<file path="config.mk">
export PLATFORM = ihp-sg13g2
export DESIGN_NAME = carfield_l2_port_arb
export DESIGN_NICKNAME = d
export VERILOG_FILES = /design/src/rtl/carfield_pkg.sv /design/src/rtl/carfield_l2_port_sched.sv /design/src/rtl/carfield_l2_port_arb.sv
export SDC_FILE = /design/constraint.sdc
export NUM_CORES = 1
export LEC_CHECK = 0
export BUFFER_PORTS_ARGS = -buffer_cell sg13g2_buf_4
export CAP_MARGIN = 10
export CORE_AREA = 25 25 214 217
export DETAILED_ROUTE_END_ITERATION = 7
export DIE_AREA = 0 0 239 242
export PLACE_DENSITY = 0.68
export SYNTH_ARGS = -nofsm -noshare
export SYNTH_HDL_FRONTEND = slang
export SYNTH_HIERARCHICAL = 1
export SYNTH_SLANG_ARGS = --single-unit
export TNS_END_PERCENT = 1
</file>
<file path="constraint.sdc">
create_clock -name clk_i -period 3.5 [get_ports clk_i]
set_input_delay 0.875 -clock clk_i [delete_from_list [all_inputs] [get_ports clk_i]]
set_output_delay 0.875 -clock clk_i [all_outputs]
set_load 0.05 [all_outputs]
</file>
<file path="src/rtl/carfield_pkg.sv">
// Shared types and constants for the Carfield L2 port arbiter.
package carfield_pkg;

    // Target selected by an incoming request address.
    typedef enum logic [1:0] {
        PORT0  = 2'd0,
        PORT1  = 2'd1,
        DECERR = 2'd2
    } port_sel_e;

    localparam logic [63:0] L2_BASE_DEFAULT = 64'h0000_0000_7800_0000;
    localparam logic [63:0] L2_SIZE_DEFAULT = 64'h0000_0000_0020_0000;

    // Map an address onto one of the two back-to-back L2 windows.
    function automatic port_sel_e decode_port(
        input logic [63:0] addr,
        input logic [63:0] base,
        input logic [63:0] size
    );
        logic [63:0] end0_s;
        logic [63:0] end1_s;
        port_sel_e   sel_s;
        end0_s = base + size;
        end1_s = end0_s + size;
        if ((addr >= base) && (addr < end0_s)) begin
            sel_s = PORT0;
        end else if ((addr >= end0_s) && (addr < end1_s)) begin
            sel_s = PORT1;
        end else begin
            sel_s = DECERR;
        end
        return sel_s;
    endfunction

endpackage

</file>
<file path="src/rtl/carfield_l2_port_sched.sv">
// Per-port scheduler: round-robin pick among eligible requesters plus an
// in-order FIFO of granted requester IDs used to route responses back.
module carfield_l2_port_sched #(
    parameter int unsigned NumReq   = 2,
    parameter int unsigned IdW      = 1,
    parameter int unsigned MaxOutst = 4
) (
    input  logic              clk_i,
    input  logic              rst_i,
    input  logic [NumReq-1:0] elig_i,
    input  logic              gnt_i,
    input  logic              rvalid_i,
    output logic              req_o,
    output logic [IdW-1:0]    win_idx_o,
    output logic [NumReq-1:0] win_onehot_o,
    output logic              full_o,
    output logic              pop_valid_o,
    output logic [IdW-1:0]    pop_id_o
);

    localparam int unsigned PtrW  = $clog2(MaxOutst);
    localparam int unsigned CntW  = PtrW + 1;
    localparam int unsigned CandW = IdW + 1;

    logic [IdW-1:0]                rr_ptr_r;
    logic [MaxOutst-1:0][IdW-1:0]  fifo_r;
    logic [PtrW-1:0]               wr_ptr_r;
    logic [PtrW-1:0]               rd_ptr_r;
    logic [CntW-1:0]               count_r;

    logic                          win_found_s;
    logic [IdW-1:0]                win_idx_s;
    logic [CandW-1:0]              cand_s;
    logic [CandW-1:0]              rr_nxt_s;
    logic                          push_s;
    logic                          pop_s;

    // Round-robin search starting at the pointer, wrapping at NumReq.
    always_comb begin
        win_found_s = 1'b0;
        win_idx_s   = {IdW{1'b0}};
        cand_s      = {CandW{1'b0}};
        for (int k = 0; k < int'(NumReq); k++) begin
            cand_s = {1'b0, rr_ptr_r} + CandW'(k);
            if (cand_s >= CandW'(NumReq)) begin
                cand_s = cand_s - CandW'(NumReq);
            end else begin
                cand_s = cand_s;
            end
            if (!win_found_s && elig_i[cand_s[IdW-1:0]]) begin
                win_found_s = 1'b1;
                win_idx_s   = cand_s[IdW-1:0];
            end else begin
                win_found_s = win_found_s;
            end
        end
    end

    // Next pointer is one past the winner, wrapping to zero.
    always_comb begin
        rr_nxt_s = {1'b0, win_idx_s} + {{(CandW-1){1'b0}}, 1'b1};
        if (rr_nxt_s >= CandW'(NumReq)) begin
            rr_nxt_s = {CandW{1'b0}};
        end else begin
            rr_nxt_s = rr_nxt_s;
        end
    end

    // Grant/response handshakes; a response with nothing queued is ignored.
    always_comb begin
        push_s       = win_found_s & gnt_i;
        pop_s        = rvalid_i & (count_r != {CntW{1'b0}});
        req_o        = win_found_s;
        win_idx_o    = win_idx_s;
        full_o       = (count_r == CntW'(MaxOutst));
        pop_valid_o  = pop_s;
        pop_id_o     = fifo_r[rd_ptr_r];
        if (win_found_s) begin
            win_onehot_o = {{(NumReq-1){1'b0}}, 1'b1} << win_idx_s;
        end else begin
            win_onehot_o = {NumReq{1'b0}};
        end
    end

    // Pointer advances only when the L2 port accepts the winner.
    always_ff @(posedge clk_i or posedge rst_i) begin
        if (rst_i) begin
            rr_ptr_r <= {IdW{1'b0}};
        end else if (push_s) begin
            rr_ptr_r <= rr_nxt_s[IdW-1:0];
        end
    end

    // ID FIFO storage and occupancy tracking.
    always_ff @(posedge clk_i or posedge rst_i) begin
        if (rst_i) begin
            fifo_r   <= {(MaxOutst*IdW){1'b0}};
            wr_ptr_r <= {PtrW{1'b0}};
            rd_ptr_r <= {PtrW{1'b0}};
            count_r  <= {CntW{1'b0}};
        end else begin
            if (push_s) begin
                fifo_r[wr_ptr_r] <= win_idx_s;
                wr_ptr_r         <= wr_ptr_r + {{(PtrW-1){1'b0}}, 1'b1};
            end
            if (pop_s) begin
                rd_ptr_r <= rd_ptr_r + {{(PtrW-1){1'b0}}, 1'b1};
            end
            case ({push_s, pop_s})
                2'b10:   count_r <= count_r + {{(CntW-1){1'b0}}, 1'b1};
                2'b01:   count_r <= count_r - {{(CntW-1){1'b0}}, 1'b1};
                default: count_r <= count_r;
            endcase
        end
    end

endmodule

</file>
<file path="src/rtl/carfield_l2_port_arb.sv">
// Arbitrates NumReq requesters onto two L2 ports selected by address window,
// routing in-order responses back and answering unmapped addresses locally.
module carfield_l2_port_arb
    import carfield_pkg::*;
#(
    parameter int unsigned NumReq    = 2,
    parameter int unsigned AddrWidth = 32,
    parameter int unsigned DataWidth = 64,
    parameter int unsigned MaxOutst  = 4,
    parameter logic [63:0] L2Base    = L2_BASE_DEFAULT,
    parameter logic [63:0] L2Size    = L2_SIZE_DEFAULT
) (
    input  logic                                   clk_i,
    input  logic                                   rst_i,
    input  logic [NumReq-1:0]                      req_i,
    input  logic [NumReq-1:0][AddrWidth-1:0]       addr_i,
    input  logic [NumReq-1:0]                      we_i,
    input  logic [NumReq-1:0][DataWidth-1:0]       wdata_i,
    input  logic [NumReq-1:0][DataWidth/8-1:0]     be_i,
    output logic [NumReq-1:0]                      gnt_o,
    output logic [NumReq-1:0]                      rvalid_o,
    output logic [NumReq-1:0][DataWidth-1:0]       rdata_o,
    output logic [NumReq-1:0]                      err_o,
    output logic [1:0]                             l2_req_o,
    output logic [1:0][AddrWidth-1:0]              l2_addr_o,
    output logic [1:0]                             l2_we_o,
    output logic [1:0][DataWidth-1:0]              l2_wdata_o,
    output logic [1:0][DataWidth/8-1:0]            l2_be_o,
    input  logic [1:0]                             l2_gnt_i,
    input  logic [1:0]                             l2_rvalid_i,
    input  logic [1:0][DataWidth-1:0]              l2_rdata_i
);

    localparam int unsigned BeWidth   = DataWidth / 8;
    localparam int unsigned IdW       = $clog2(NumReq);
    localparam int unsigned CntW      = $clog2(MaxOutst) + 1;
    localparam logic [63:0] Port1Base = L2Base + L2Size;

    port_sel_e                      sel_s [NumReq];
    logic [NumReq-1:0][AddrWidth-1:0] off_s;
    logic [1:0][NumReq-1:0]         elig_s;
    logic [NumReq-1:0]              dec_gnt_s;
    logic [1:0]                     port_req_s;
    logic [1:0][IdW-1:0]            win_idx_s;
    logic [1:0][NumReq-1:0]         win_oh_s;
    logic [1:0]                     full_s;
    logic [1:0]                     pop_valid_s;
    logic [1:0][IdW-1:0]            pop_id_s;
    logic [1:0][NumReq-1:0]         port_gnt_s;
    logic [1:0][NumReq-1:0]         resp_hit_s;
    logic [NumReq-1:0]              out_inc_s;
    logic [NumReq-1:0]              out_dec_s;

    logic [NumReq-1:0][CntW-1:0]    outst_r;
    logic [NumReq-1:0]              last_port_r;
    logic [NumReq-1:0]              err_pend_r;

    // Address decode and window-relative offset per requester.
    always_comb begin
        off_s = {(NumReq*AddrWidth){1'b0}};
        for (int i = 0; i < int'(NumReq); i++) begin
            sel_s[i] = decode_port(64'(addr_i[i]), L2Base, L2Size);
            case (sel_s[i])
                PORT0:   off_s[i] = AddrWidth'(64'(addr_i[i]) - L2Base);
                PORT1:   off_s[i] = AddrWidth'(64'(addr_i[i]) - Port1Base);
                default: off_s[i] = {AddrWidth{1'b0}};
            endcase
        end
    end

    // Eligibility: a requester may only talk to one port at a time, and
    // unmapped requests are answered locally once nothing is in flight.
    always_comb begin
        elig_s    = {(2*NumReq){1'b0}};
        dec_gnt_s = {NumReq{1'b0}};
        for (int i = 0; i < int'(NumReq); i++) begin
            elig_s[0][i] = !rst_i && req_i[i] && (sel_s[i] == PORT0) && !full_s[0] &&
                           ((outst_r[i] == {CntW{1'b0}}) || !last_port_r[i]);
            elig_s[1][i] = !rst_i && req_i[i] && (sel_s[i] == PORT1) && !full_s[1] &&
                           ((outst_r[i] == {CntW{1'b0}}) || last_port_r[i]);
            dec_gnt_s[i] = !rst_i && req_i[i] && (sel_s[i] == DECERR) &&
                           (outst_r[i] == {CntW{1'b0}});
        end
    end

    for (genvar p = 0; p < 2; p++) begin : g_port
        carfield_l2_port_sched #(
            .NumReq   (NumReq),
            .IdW      (IdW),
            .MaxOutst (MaxOutst)
        ) u_sched (
            .clk_i        (clk_i),
            .rst_i        (rst_i),
            .elig_i       (elig_s[p]),
            .gnt_i        (l2_gnt_i[p]),
            .rvalid_i     (l2_rvalid_i[p]),
            .req_o        (port_req_s[p]),
            .win_idx_o    (win_idx_s[p]),
            .win_onehot_o (win_oh_s[p]),
            .full_o       (full_s[p]),
            .pop_valid_o  (pop_valid_s[p]),
            .pop_id_o     (pop_id_s[p])
        );
    end

    // Drive each L2 port from its winner; idle ports present all zeros.
    always_comb begin
        for (int p = 0; p < 2; p++) begin
            l2_req_o[p] = port_req_s[p];
            if (port_req_s[p]) begin
                l2_addr_o[p]  = off_s[win_idx_s[p]];
                l2_we_o[p]    = we_i[win_idx_s[p]];
                l2_wdata_o[p] = wdata_i[win_idx_s[p]];
                l2_be_o[p]    = be_i[win_idx_s[p]];
            end else begin
                l2_addr_o[p]  = {AddrWidth{1'b0}};
                l2_we_o[p]    = 1'b0;
                l2_wdata_o[p] = {DataWidth{1'b0}};
                l2_be_o[p]    = {BeWidth{1'b0}};
            end
            port_gnt_s[p] = win_oh_s[p] & {NumReq{port_req_s[p] & l2_gnt_i[p]}};
        end
        gnt_o = port_gnt_s[0] | port_gnt_s[1] | dec_gnt_s;
    end

    // Route popped responses and pending decode errors back to requesters.
    always_comb begin
        resp_hit_s = {(2*NumReq){1'b0}};
        for (int i = 0; i < int'(NumReq); i++) begin
            resp_hit_s[0][i] = pop_valid_s[0] && (pop_id_s[0] == IdW'(i));
            resp_hit_s[1][i] = pop_valid_s[1] && (pop_id_s[1] == IdW'(i));
            out_inc_s[i]     = port_gnt_s[0][i] | port_gnt_s[1][i];
            out_dec_s[i]     = resp_hit_s[0][i] | resp_hit_s[1][i];
            rvalid_o[i]      = out_dec_s[i] | err_pend_r[i];
            err_o[i]         = err_pend_r[i] & ~out_dec_s[i];
            if (resp_hit_s[0][i]) begin
                rdata_o[i] = l2_rdata_i[0];
            end else if (resp_hit_s[1][i]) begin
                rdata_o[i] = l2_rdata_i[1];
            end else begin
                rdata_o[i] = {DataWidth{1'b0}};
            end
        end
    end

    // Per-requester outstanding count, last targeted port and error replies.
    always_ff @(posedge clk_i or posedge rst_i) begin
        if (rst_i) begin
            outst_r     <= {(NumReq*CntW){1'b0}};
            last_port_r <= {NumReq{1'b0}};
            err_pend_r  <= {NumReq{1'b0}};
        end else begin
            err_pend_r <= dec_gnt_s;
            for (int i = 0; i < int'(NumReq); i++) begin
                case ({out_inc_s[i], out_dec_s[i]})
                    2'b10:   outst_r[i] <= outst_r[i] + {{(CntW-1){1'b0}}, 1'b1};
                    2'b01:   outst_r[i] <= outst_r[i] - {{(CntW-1){1'b0}}, 1'b1};
                    default: outst_r[i] <= outst_r[i];
                endcase
                if (port_gnt_s[1][i]) begin
                    last_port_r[i] <= 1'b1;
                end else if (port_gnt_s[0][i]) begin
                    last_port_r[i] <= 1'b0;
                end
            end
        end
    end

endmodule

</file>
# After elaboration in Yosys (flattened, before gate mapping)
# Cells that the tools add are included.
[op_classes]
add_sub_neg = 24
mul = 0
n_div = 0
magnitude_cmp = 26
n_eq_ne = 14
n_shift = 2
muxes = 76
bitwise = 20
reduce_logical = 53
[op_table]
columns = ["op", "n"]
rows = [
  ["2-to-1 mux 64 bit", 10],
  ["2-to-1 mux 32 bit", 6],
  ["greater-or-equal comparator 32 x 31 -> 1 bit, second input constant", 4],
  ["< comparator 32 x 31 -> 1 bit, second input constant", 4],
  ["one-hot mux 32 bit (2 select lines)", 2],
  ["subtractor 32 x 31 -> 32 bit, second input constant", 4],
  ["2-to-1 mux 8 bit", 6],
  ["2-to-1 mux 1 bit", 36],
  ["logical AND 1 bit", 30],
  ["one-hot mux 3 bit (2 select lines)", 4],
  ["adder 3 x 1 -> 3 bit, second input constant", 4],
  ["== test 2 x 1 -> 1 bit, second input constant", 6],
  ["== test 2 bit, second input constant", 6],
  ["< comparator 1 x 2 -> 1 bit, second input constant", 6],
  ["< comparator 2 x 3 -> 1 bit, second input constant", 4],
  ["2-to-1 mux 2 bit", 6],
  ["nonzero test 2 bit", 6],
  ["subtractor 3 x 1 -> 3 bit, second input constant", 4],
  ["adder 1 x 1 -> 2 bit, second input constant", 4],
  ["adder 2 x 1 -> 2 bit, second input constant", 4],
  ["bitwise mux 4 bit", 2],
  ["greater-or-equal comparator 2 bit, second input constant", 4],
  ["logical NOT 1 bit", 7],
  ["AND 1 bit", 6],
  ["other kinds (15)", 40],
]
[totals]
ff_bits = 34
latch_bits = 0
ramBits = 0
mem_bits_ro = 0
inputBits = 346
mem_count = 0

# Logic depth before layout (Yosys ltp)
# Gate-level depths: netlist (run 1).
[logic_depth]
word_depth = 20
mapped_depth = 13
ltp_nobuf = 10

# Modules after synthesis
# Netlist (run 1), hierarchy kept.
[by_module_without_submodules]
columns = ["module", "instances", "cells_per_inst", "area_per_inst_um2", "seq_area_each_um2"]
rows = [
  ["carfield_l2_port_arb", 1, 860, 9669.5, 489.9],
  ["carfield_l2_port_sched", 2, 56, 1075.9, 587.9],
]

# Worst setup path before layout (run 1)
# No wires, ideal clock.
[synth_timing]
kind = "input-to-output"
startpoint = "input addr_i[26] (netlist bit)"
endpoint = "output l2_addr_o[42] (netlist bit)"
arrival_time_ps = 2757
required_time_ps = 2625
setup_slack_ps = -132
path_stages = 11
n_path_buf = 4
path_cell_list = "or4_1 > nor4_2 > buf_8 > buf_8 > nand2_2 > nor4_1 > or2_2 > buf_2 > buf_1 > nand3_1 > o21ai_1"
[synth_lines]
columns = ["element", "line", "source"]
rows = [
  ["from (decl)", "carfield_l2_port_arb.sv:16", "input logic [NumReq-1:0][AddrWidth-1:0] addr_i,"],
  ["to (decl)", "carfield_l2_port_arb.sv:25", "output logic [1:0][AddrWidth-1:0] l2_addr_o,"],
]

==> results.yml, run 1 <==
die:
  start_util: 0.3326
  coreArea_mm2: 0.03556
  taps: 0
  die_w_um: 239
  ios: 692
  dieArea_mm2: 0.05784
  die_h_um: 242
  row_count: 50
timing:
  drv_fanout: 0
  setup-violations-final: 0
  holdWs_ps: 283.4
  rsz0062_at_grt: "no"
  skew_ps: 1.565
  max_freq_ghz: 0.2954
  worstMarginPinSlew_ps: 408.1
  drv_slew: 0
  slew_headroom: 0.8372
  timing.final.crit_share: 0.9672
  finalHoldViolCount: 0
  finalCriticalPeriod_ps: 3385
outcome:
  outcome: "complete, no violations"
clock_network:
  ctsHoldBuffers: 0
  htreeDepth: 3
  ctsResizeCount: 0
  cts_buffer_depth: 2
  insertion_delay_ps: 170
  cts_tree: "done"
  cts_made_buffers: 9
  clk_pin_slew_ps: 30
  cts_setup_buffers: 0
  cts_sinks: 34
  clockRootBuffer: "buf_8"
drt:
  routed_wl_mm: 71.20
  drc_errors: 0
  wl_metal4_mm: 2.225
  drt.antenna.violating_nets: 0
  first_pass_iters: 5
  vias: 9984
  wl_per_cell_um: 41.39
  metal2_length_mm: 31.12
  metal3_wirelength_mm: 37.45
  routed_via_density: 5.805
  drtIter0Drc: 821
global_route:
  grt_pass1_vias: 10310
  grt_use_metal2: 0.3266
  overflow: 0
  grtUsageTotal: 0.1554
  grt_pass1_wl_mm: 94.62
  top_usage_layer: "Metal2"
  grt_max_degree: 9
  metal3_usage: 0.2907
  metal4_usage: 0.003913
  antenna_found_initial: 0
hold_path:
  hold_path_class: "reg -> reg"
setup_path:
  worstPathMaxFanout: 8
  required_ps: 2620
  cp-end-kind: "primary output"
  start_kind: "primary input"
  cp.arrival_ps: 2510
  path_class: "in -> out"
synthesis:
  synth_most_common_cell: "mux2_1"
  synth_cell_types: 34
  synth_area_mm2: 0.01183
  avgSynthCellArea_um2: 12.17
  synth_top_area_share: 0.2425
  syn_inst: 972
  synth-seq-cells: 34
  seq_area_frac_synth: 0.1409
  ys.flop_type: "dfrbpq_1"
  yosys-top-cells-area: "mux2_1 (24%), dfrbpq_1 (14%), a22oi_1 (12%), and2_1 (12%), inv_1 (6.6%)"
  yosysTopAreaCell: "mux2_1"
  netlist_top_cells_count: "mux2_1 (158), and2_1 (153), inv_1 (144)"
  ys_warn_count: 5
layout:
  drive_gt1_frac: 0.4360
  nFillCells: 1926
  nets: 2062
  post-route-cell-area_mm2: 0.02263
  areaGrowthSynthToFinish_pct: 91.38
  diodes: 0
power_and_ir_drop:
  power_mw: 2.254
  power_leakage_nw: 1045
  vdd_ir_drop_max_uv: 2641
  p_per_area_mw_per_mm2: 99.60
place:
  io_buffers: 669
  gp_congestion: 0.7271
  placed_cell_area_mm2: 0.02239
  dpl.hpwl_mm: 65.38
run:
  drv_cap: 0
[path summary, 6_finish.rpt]
kind	to	slack, ps	depth (start not counted)	startpoint
setup reg to reg	outst_r[2]$_DFFE_PP0P_	1760	11	outst_r[0]$_DFFE_PP0P_
max in group asynchronous	g_port[0].u_sched/wr_ptr_r[0]$_DFFE_PP0P_	2180	3	rst_i
setup / recovery	l2_wdata_o[105]	110	12	addr_i[26]
hold / removal	g_port[1].u_sched/rd_ptr_r[1]$_DFFE_PP0P_	280	1	g_port[1].u_sched/rd_ptr_r[1]$_DFFE_PP0P_
min in group asynchronous	err_pend_r[0]$_DFF_PP0_	980	2	rst_i
hold reg to reg	g_port[1].u_sched/rd_ptr_r[1]$_DFFE_PP0P_	280	1	g_port[1].u_sched/rd_ptr_r[1]$_DFFE_PP0P_
[critical path: stages]
cell and delay (ps):
buf_4 60, or4_1 210, nor4_2 200, nand2_2 110
nor4_2 150, buf_1 140, or2_2 110, buf_8 90
buf_2 130, buf_1 180, and2_1 130, buf_4 130
[per-layer routing]
metal | up-vias | share of wire
Metal4 | 14 | 0.031
Metal1 | 4836 | -
Metal3 | 291 | 0.53
Metal2 | 4843 | 0.44
Metal5 | - | 0.0057
[placed cells by master, fill, tap and decap left out, drive strengths merged]
cell	n
a21o	24
a21oi	9
a22oi	129
and2	153
and3	3
and4	24
buf	835
dfrbpq	34
inv	150
mux2	158
mux4	2
nand2	16
nand2b	10
nand3	31
nand4	22
nor2	10
nor2b	11
nor3	19
nor4	5
o21ai	23
or2	7
or3	1
or4	2
tielo	22
xnor2	15
xor2	5
[power breakdown]
group / switching [mW] / internal, mW / total (mW)
Sequential: 0.0325 / 0.605 / 0.638
Clock: 0.111 / 0.194 / 0.305
Combinational: 0.738 / 0.573 / 1.31
[cells by family after synthesis]
kind of cell	count (synthesis)	synth area share
xor+xnor	20	0.02456
compound gates	185	0.1687
mux	160	0.2490
buf+inv	258	0.1564
simple gates	314	0.2598
other cells	1	0.0006139
flops	34	0.1409
[sequential cells by signal (all words and copies together), names as in the netlist]
name,flops
g_port.u_sched/count_r,6
g_port.u_sched/rd_ptr_r,4
g_port.u_sched/wr_ptr_r,4
outst_r,6
g_port.u_sched/fifo_r,8
g_port.u_sched/rr_ptr_r,2
err_pend_r,2
last_port_r,2
[stage by stage]
stage	utilization	setup slack, ps	TNS, ps	std cells
3_3_place_gp	0.6295	156.6	0	1705
3_5_place_dp	0.6295	117.3	0	1705
5_1_grt	0.6364	23.84	0	1720
6_report	0.6364	114.7	0	1720
2_1_floorplan	-	-10.39	-53.97	993
4_1_cts	0.6364	112.6	0	1720
[area by class of cell]
cell class | instances | area [um^2] | share of cell area
repair buffers | 826 | 11450 | 0.5059
multi-input cells | 679 | 8328 | 0.3680
flip-flops and latches | 34 | 1666 | 0.07359
inverters | 144 | 783.8 | 0.03463
clock buffers | 9 | 212.3 | 0.009380
tie cells | 22 | 159.7 | 0.007055
clock inverters | 6 | 32.66 | 0.001443
Power figures use the tool's default switching activity.
==> inputs of run 2 (changes only) <==
Settings changed: CORE_AREA 25 25 214 217 to 20 20 214 217, DIE_AREA 0 0 239 242 to 0 0 234 237, PLACE_DENSITY 0.68 to 0.65.
==> run 2 against run 1 <==
  * Clock power is essentially flat
  * Worst hold slack worse by 6.0 ps
  * Sequential power is essentially flat
  * Highest routed layer unchanged
  * Largest cell class unchanged
  * First-iteration DRC count decreased by 16%
  * Register-to-register slack improved by 40 ps
  * Worst setup slack lost 24 ps
  * Wire length shrank 7.3%
==> results.yml, run 2 (synthesized netlist as in run 1, its figures left out) <==
die:
  dieArea_mm2: 0.05546
  die_w_um: 234
  taps: 0
  die_h_um: 237
  ios: 692
  coreArea_mm2: 0.03729
  row_count: 51
  start_util: 0.3171
global_route:
  metal3_usage: 0.2841
  grt_pass1_vias: 10100
  top_usage_layer: "Metal2"
  grt_max_degree: 9
  antenna_found_initial: 0
  metal4_usage: 0.0008808
  grt_pass1_wl_mm: 89.98
  grtUsageTotal: 0.1517
  overflow: 0
  grt_use_metal2: 0.3252
setup_path:
  cp-startpoint: "addr_i[26]"
  path_class: "in -> out"
  crit_path_frequent_cell: "buf_4"
  path_cells: "buf_4 > or4_1 > nor4_2 > buf_2 > nand2_2 > nor4_2 > buf_2 > or2_2 > buf_4 > buf_1 > nand3_1 > o21ai_1 > buf_4"
  worstPathMaxFanout: 8
  required_ps: 2620
  slowest_delay_ps: 210
  r2r-start: "outst_r[0]$_DFFE_PP0P_"
  start_kind: "primary input"
  crit_path_top_delay_cell: "or4_1"
  cp-end-kind: "primary output"
  cp.arrival_ps: 2530
layout:
  nets: 2063
  drive_gt1_frac: 0.4428
  reg_top3: "g_port.u_sched/fifo_r (8), g_port.u_sched/count_r (6), outst_r (6)"
  diodes: 0
  final_core_util: 0.6073
  largest_reg_flops: 8
  areaGrowthSynthToFinish_pct: 91.48
  mostFrequentLayoutCells: "buf_4 (674), mux2_1 (158), and2_1 (151)"
  final_common_cell: "buf_4"
  largest_register: "g_port.u_sched/fifo_r"
drt:
  routed_via_density: 5.661
  vias: 9742
  wl_per_cell_um: 38.36
  drc_errors: 0
  first_pass_iters: 5
  routed_wl_mm: 66.01
  drt.antenna.violating_nets: 0
  drtIter0Drc: 692
clock_network:
  clockRootBuffer: "buf_8"
  cts_made_buffers: 9
  cts_buffer_depth: 2
  htreeDepth: 3
  clk_pin_slew_ps: 30
  cts_sinks: 34
  ctsHoldBuffers: 0
  cts_tree: "done"
  insertion_delay_ps: 170
timing:
  holdWs_ps: 277.4
  rsz0062_at_grt: "yes"
  finalHoldViolCount: 0
  worstMarginPinSlew_ps: 396.4
  fin_setup_tns_ps: 0
  slew_headroom: 0.8419
  setup-violations-final: 0
  max_freq_ghz: 0.2933
  finalCriticalPeriod_ps: 3410
  skew_ps: 1.955
  drv_slew: 0
  fin_ws_ps: 90.43
  timing.final.crit_share: 0.9742
  drv_fanout: 0
power_and_ir_drop:
  p_per_area_mw_per_mm2: 99.57
  vdd_ir_drop_max_uv: 3708
  power_leakage_nw: 1145
place:
  dpl.hpwl_mm: 60.54
  gp_congestion: 0.7620
  io_buffers: 669
  dp_slack_ps: 52.48
outcome:
  outcome: "complete, no violations"
run:
  drv_cap: 0
hold_path:
  hold_path_class: "reg -> reg"
  holdCritStartpoint: "outst_r[2]$_DFFE_PP0P_"
[run 2: cell count changes in the layout (fill, tap and decap cells not counted), sizes merged]
cell | before | now
buf | 835 | 836
[run 2: power by group]
part	total, mW	internal (mW)	switching (mW)
Combinational	1.31	0.579	0.735
Sequential	0.636	0.605	0.0313
Clock	0.305	0.194	0.111
[run 2: worst max-delay path, delay by kind of cell]
kind	cells	cell delay (ps)
compound gates	1	140
buf+inv	6	760
simple gates	6	760
[run 2: worst paths after layout]
check / endpoint / slack (ps) / cells after the start
worst min register to register: outst_r[2]$_DFFE_PP0P_ / 280 / 1
max in group asynchronous: g_port[1].u_sched/count_r[0]$_DFFE_PP0P_ / 2190 / 3
worst min-delay path: outst_r[2]$_DFFE_PP0P_ / 280 / 1
worst max-delay path: l2_addr_o[0] / 90 / 13
worst max register to register: outst_r[5]$_DFFE_PP0P_ / 1800 / 11
min in group asynchronous: g_port[0].u_sched/rr_ptr_r$_DFFE_PP0P_ / 1010 / 2
[run 2: layout make-up]
type	count	area, um^2
timing repair buffer	827	11460
multi-input combinational	679	8330
tie	22	159.7
fill	2093	14650
clock buffer	9	212.3
sequential	34	1666
inverter	144	787.5
clock inverter	6	32.66
[run 2: what timing repair did]
action | CTS | global route
setup endpoints to repair | 0 | 117
gates resized for setup | 0 | 14
setup buffers | 0 | 4
[run 2: layer usage]
| layer | vias up | wire length, um | share of wire |
|---|---|---|---|
| Metal2 | 4683 | 29200 | 0.44 |
| Metal3 | 234 | 35420 | 0.54 |
| Metal5 | - | 15 | 0.00023 |
| Metal1 | 4823 | - | - |
| Metal4 | 2 | 1380 | 0.021 |
[run 2: per-stage QoR]
step	instance area [um^2]	cells	power, mW
after global placement	22320	1702	1.936
after detailed placement	22320	1702	1.946
final	22650	1721	2.255
after floorplan	12010	993	1.352
after global routing	22650	1721	2.365
after CTS	22570	1717	2.257
==> inputs of run 3 (changes only) <==
Settings changed: ABC_AREA from default to 1, CORE_AREA 20 20 214 217 to 20 20 217 220, DIE_AREA 0 0 234 237 to 0 0 237 240, PLACE_DENSITY 0.65 to 0.64.
==> run 3 against run 2 <==
  * Worst hold slack better by 10 ps
  * Sequential power up 12%
  * Sequential cell count unchanged
  * Wire length up 11%
  * Clock power is essentially flat
  * First-iteration DRC count is 19% higher
  * Clock skew is 0.94 ps higher
  * Combinational power is 96% higher
  * Critical path type unchanged
  * Largest cell class unchanged
  * Highest routed layer unchanged
==> results.yml, run 3 <==
outcome:
  outcome: "complete, no violations"
clock_network:
  htreeDepth: 3
  clockRootBuffer: "buf_8"
  ctsHoldBuffers: 0
  clk_pin_slew_ps: 20
  cts_tree: "done"
  cts_setup_buffers: 0
  cts_made_buffers: 9
  insertion_delay_ps: 170
  cts_sinks: 34
  cts_buffer_depth: 2
die:
  taps: 0
  die_h_um: 240
  row_count: 52
  dieArea_mm2: 0.05688
  start_util: 0.3138
  die_w_um: 237
  coreArea_mm2: 0.03868
  ios: 692
drt:
  first_pass_iters: 5
  wl_per_cell_um: 35.69
  drt.antenna.violating_nets: 0
  routed_wl_mm: 73.53
  drtIter0Drc: 823
  routed_via_density: 5.647
  drc_errors: 0
  vias: 11630
timing:
  setup-violations-final: 0
  rsz0062_at_grt: "no"
  drv_fanout: 0
  slew_headroom: 0.8901
  drv_slew: 0
  timing.final.crit_share: 0.9527
  max_freq_ghz: 0.2999
  finalHoldViolCount: 0
  fin_setup_tns_ps: 0
  worstMarginPinSlew_ps: 275.6
  skew_ps: 2.892
  finalCriticalPeriod_ps: 3335
  fin_ws_ps: 165.4
synthesis:
  synth_top_area_share: 0.2167
  yosysTopAreaCell: "o21ai_1"
  syn_inst: 1294
  synth_comb_area_leader: "compound AO/OA/AOI/OAI gates"
  ys.flop_type: "dfrbpq_1"
  seq_area_frac_synth: 0.1372
  netlist_top_cells_count: "o21ai_1 (290), nand2_1 (256), inv_1 (173)"
  synth-simple-area-share: 0.3350
  synth_most_common_cell: "o21ai_1"
  synth_cell_types: 29
  synth.area.mux_share: 0
  yosys-top-cells-area: "o21ai_1 (22%), nand2_1 (15%), dfrbpq_1 (14%), a21oi_1 (12%), inv_1 (7.8%)"
  yosys.area_share.xor_xnor: 0.01794
  avgSynthCellArea_um2: 9.380
  synth-seq-cells: 34
  ys_warn_count: 5
  synth_area_mm2: 0.01214
  synth_compound_area_frac: 0.3399
layout:
  diodes: 0
  areaGrowthSynthToFinish_pct: 87.28
  post-route-cell-area_mm2: 0.02273
  final_core_util: 0.5877
  largest_register: "g_port.u_sched/fifo_r"
  reg_top3: "g_port.u_sched/fifo_r (8), g_port.u_sched/count_r (6), outst_r (6)"
  mostFrequentLayoutCells: "buf_4 (672), o21ai_1 (290), nand2_1 (255)"
  nets: 2402
  drive_gt1_frac: 0.3723
  nFillCells: 2401
  final_common_cell: "buf_4"
  largest_reg_flops: 8
power_and_ir_drop:
  clkPwrFrac: 0.086
  power_mw: 3.590
  power_leakage_nw: 1178
  switchingPower_mw: 1.803
  pwr-share-comb: 0.716
  p_int_mw: 1.785
  p_sw_frac: 0.5023
  p_per_area_mw_per_mm2: 157.9
  vdd_ir_drop_max_uv: 6709
  power_frac_seq: 0.198
global_route:
  overflow: 0
  antenna_found_initial: 0
  grt_pass1_vias: 11330
  grt_max_degree: 9
  grt_pass1_wl_mm: 99.85
  grtUsageTotal: 0.1624
place:
  dp_slack_ps: 0.1659
  gp_congestion: 0.7067
  io_buffers: 669
  placed_cell_area_mm2: 0.02248
  dpl.hpwl_mm: 67.67
setup_path:
  required_ps: 2620
  cp-end-kind: "primary output"
  start_kind: "primary input"
  cp.arrival_ps: 2460
  ff2ff_setup_slack_ps: 1630
  path_class: "in -> out"
  worstPathMaxFanout: 8
hold_path:
  hold_path_class: "reg -> reg"
run:
  drv_cap: 0
-- run 3: cell count changes in the layout (fill, tap and decap cells not counted), moves of 30 or more --
| cell | change |
|---|---|
| and2_1 | -148 |
| a22oi_1 | -127 |
| a21oi_1 | +152 |
| o21ai_1 | +267 |
| buf_1 | +65 |
| nand2b_1 | +59 |
| inv_1 | +30 |
| mux2_1 | -158 |
| nand3_1 | +36 |
| nand2_1 | +240 |
| nor2b_2 | +37 |
-- run 3: per-layer routing --
| layer | up-vias | routed length [um] | global-route usage |
|---|---|---|---|
| Metal5 | - | 61 | 0.0003700 |
| Metal4 | 10 | 2847 | 0.006047 |
| Metal3 | 371 | 35820 | 0.2795 |
| Metal2 | 5566 | 34800 | 0.3718 |
| Metal1 | 5685 | - | - |
-- run 3: kinds of logic (layout without fill, tap and decap cells) --
family | count (synthesis) | after routing
AOI/OAI and AO/OA | 454 | 454
and+or+nand+nor | 485 | 485
xor gates and xnor gates | 15 | 15
other | 1 | 22
buffers and inverters | 305 | 1050
DFF | 34 | 34
-- run 3: power groups by stage --
stage	sequential [mW]	combinational [mW]	clock (mW)
after floorplan	0.704	1.45	0
after CTS	0.710	2.56	0.311
after detailed placement	0.714	2.55	0
after global placement	0.712	2.54	0
after global routing	0.717	2.70	0.330
final	0.711	2.57	0.308
-- run 3: path summary, 6_finish.rpt --
check,from,endpoint,cells after the start
max,addr_i[30],l2_wdata_o[64],14
max reg2reg,outst_r[3]$_DFFE_PP0P_,outst_r[4]$_DFFE_PP0P_,16
min in group asynchronous,rst_i,g_port[1].u_sched/rr_ptr_r$_DFFE_PP0P_,2
min reg2reg,outst_r[0]$_DFFE_PP0P_,outst_r[0]$_DFFE_PP0P_,1
min,outst_r[0]$_DFFE_PP0P_,outst_r[0]$_DFFE_PP0P_,1
max in group asynchronous,rst_i,outst_r[5]$_DFFE_PP0P_,4
-- run 3: layout make-up --
type,instances,area (um^2),share of cell area
Timing Repair Buffer,854,11230,0.4938
Multi-Input combinational cell,954,8417,0.3703
Sequential cell,34,1666,0.07327
Inverter,181,1020,0.04486
Clock buffer,9,212.3,0.009338
Tie cell,22,159.7,0.007024
Clock inverter,6,32.66,0.001437
-- run 3: what timing repair did --
| action | 4_1_cts | 5_1_grt |
|---|---|---|
| pin swaps | 0 | 0 |
| gates resized for setup | 1 | 4 |
| endpoints found under the setup margin | 1 | 24 |
-- run 3: stage by stage --
step	hold WS, ps	std cells
final	287.6	2060
after global routing	302.9	2060
after CTS	290.4	2060
after detailed placement	282.9	2045
after global placement	277.1	2043
after floorplan	268.0	1315
-- run 3: worst max-delay path, cell delays in order --
cell,delay (ps)
buf_4,60
inv_1,30
nor2_1,60
nand2_1,70
nor2b_2,80
nand2_2,100
nor4_1,220
a21oi_1,150
inv_2,70
buf_1,190
buf_1,210
o21ai_1,90
a21oi_1,90
buf_4,150
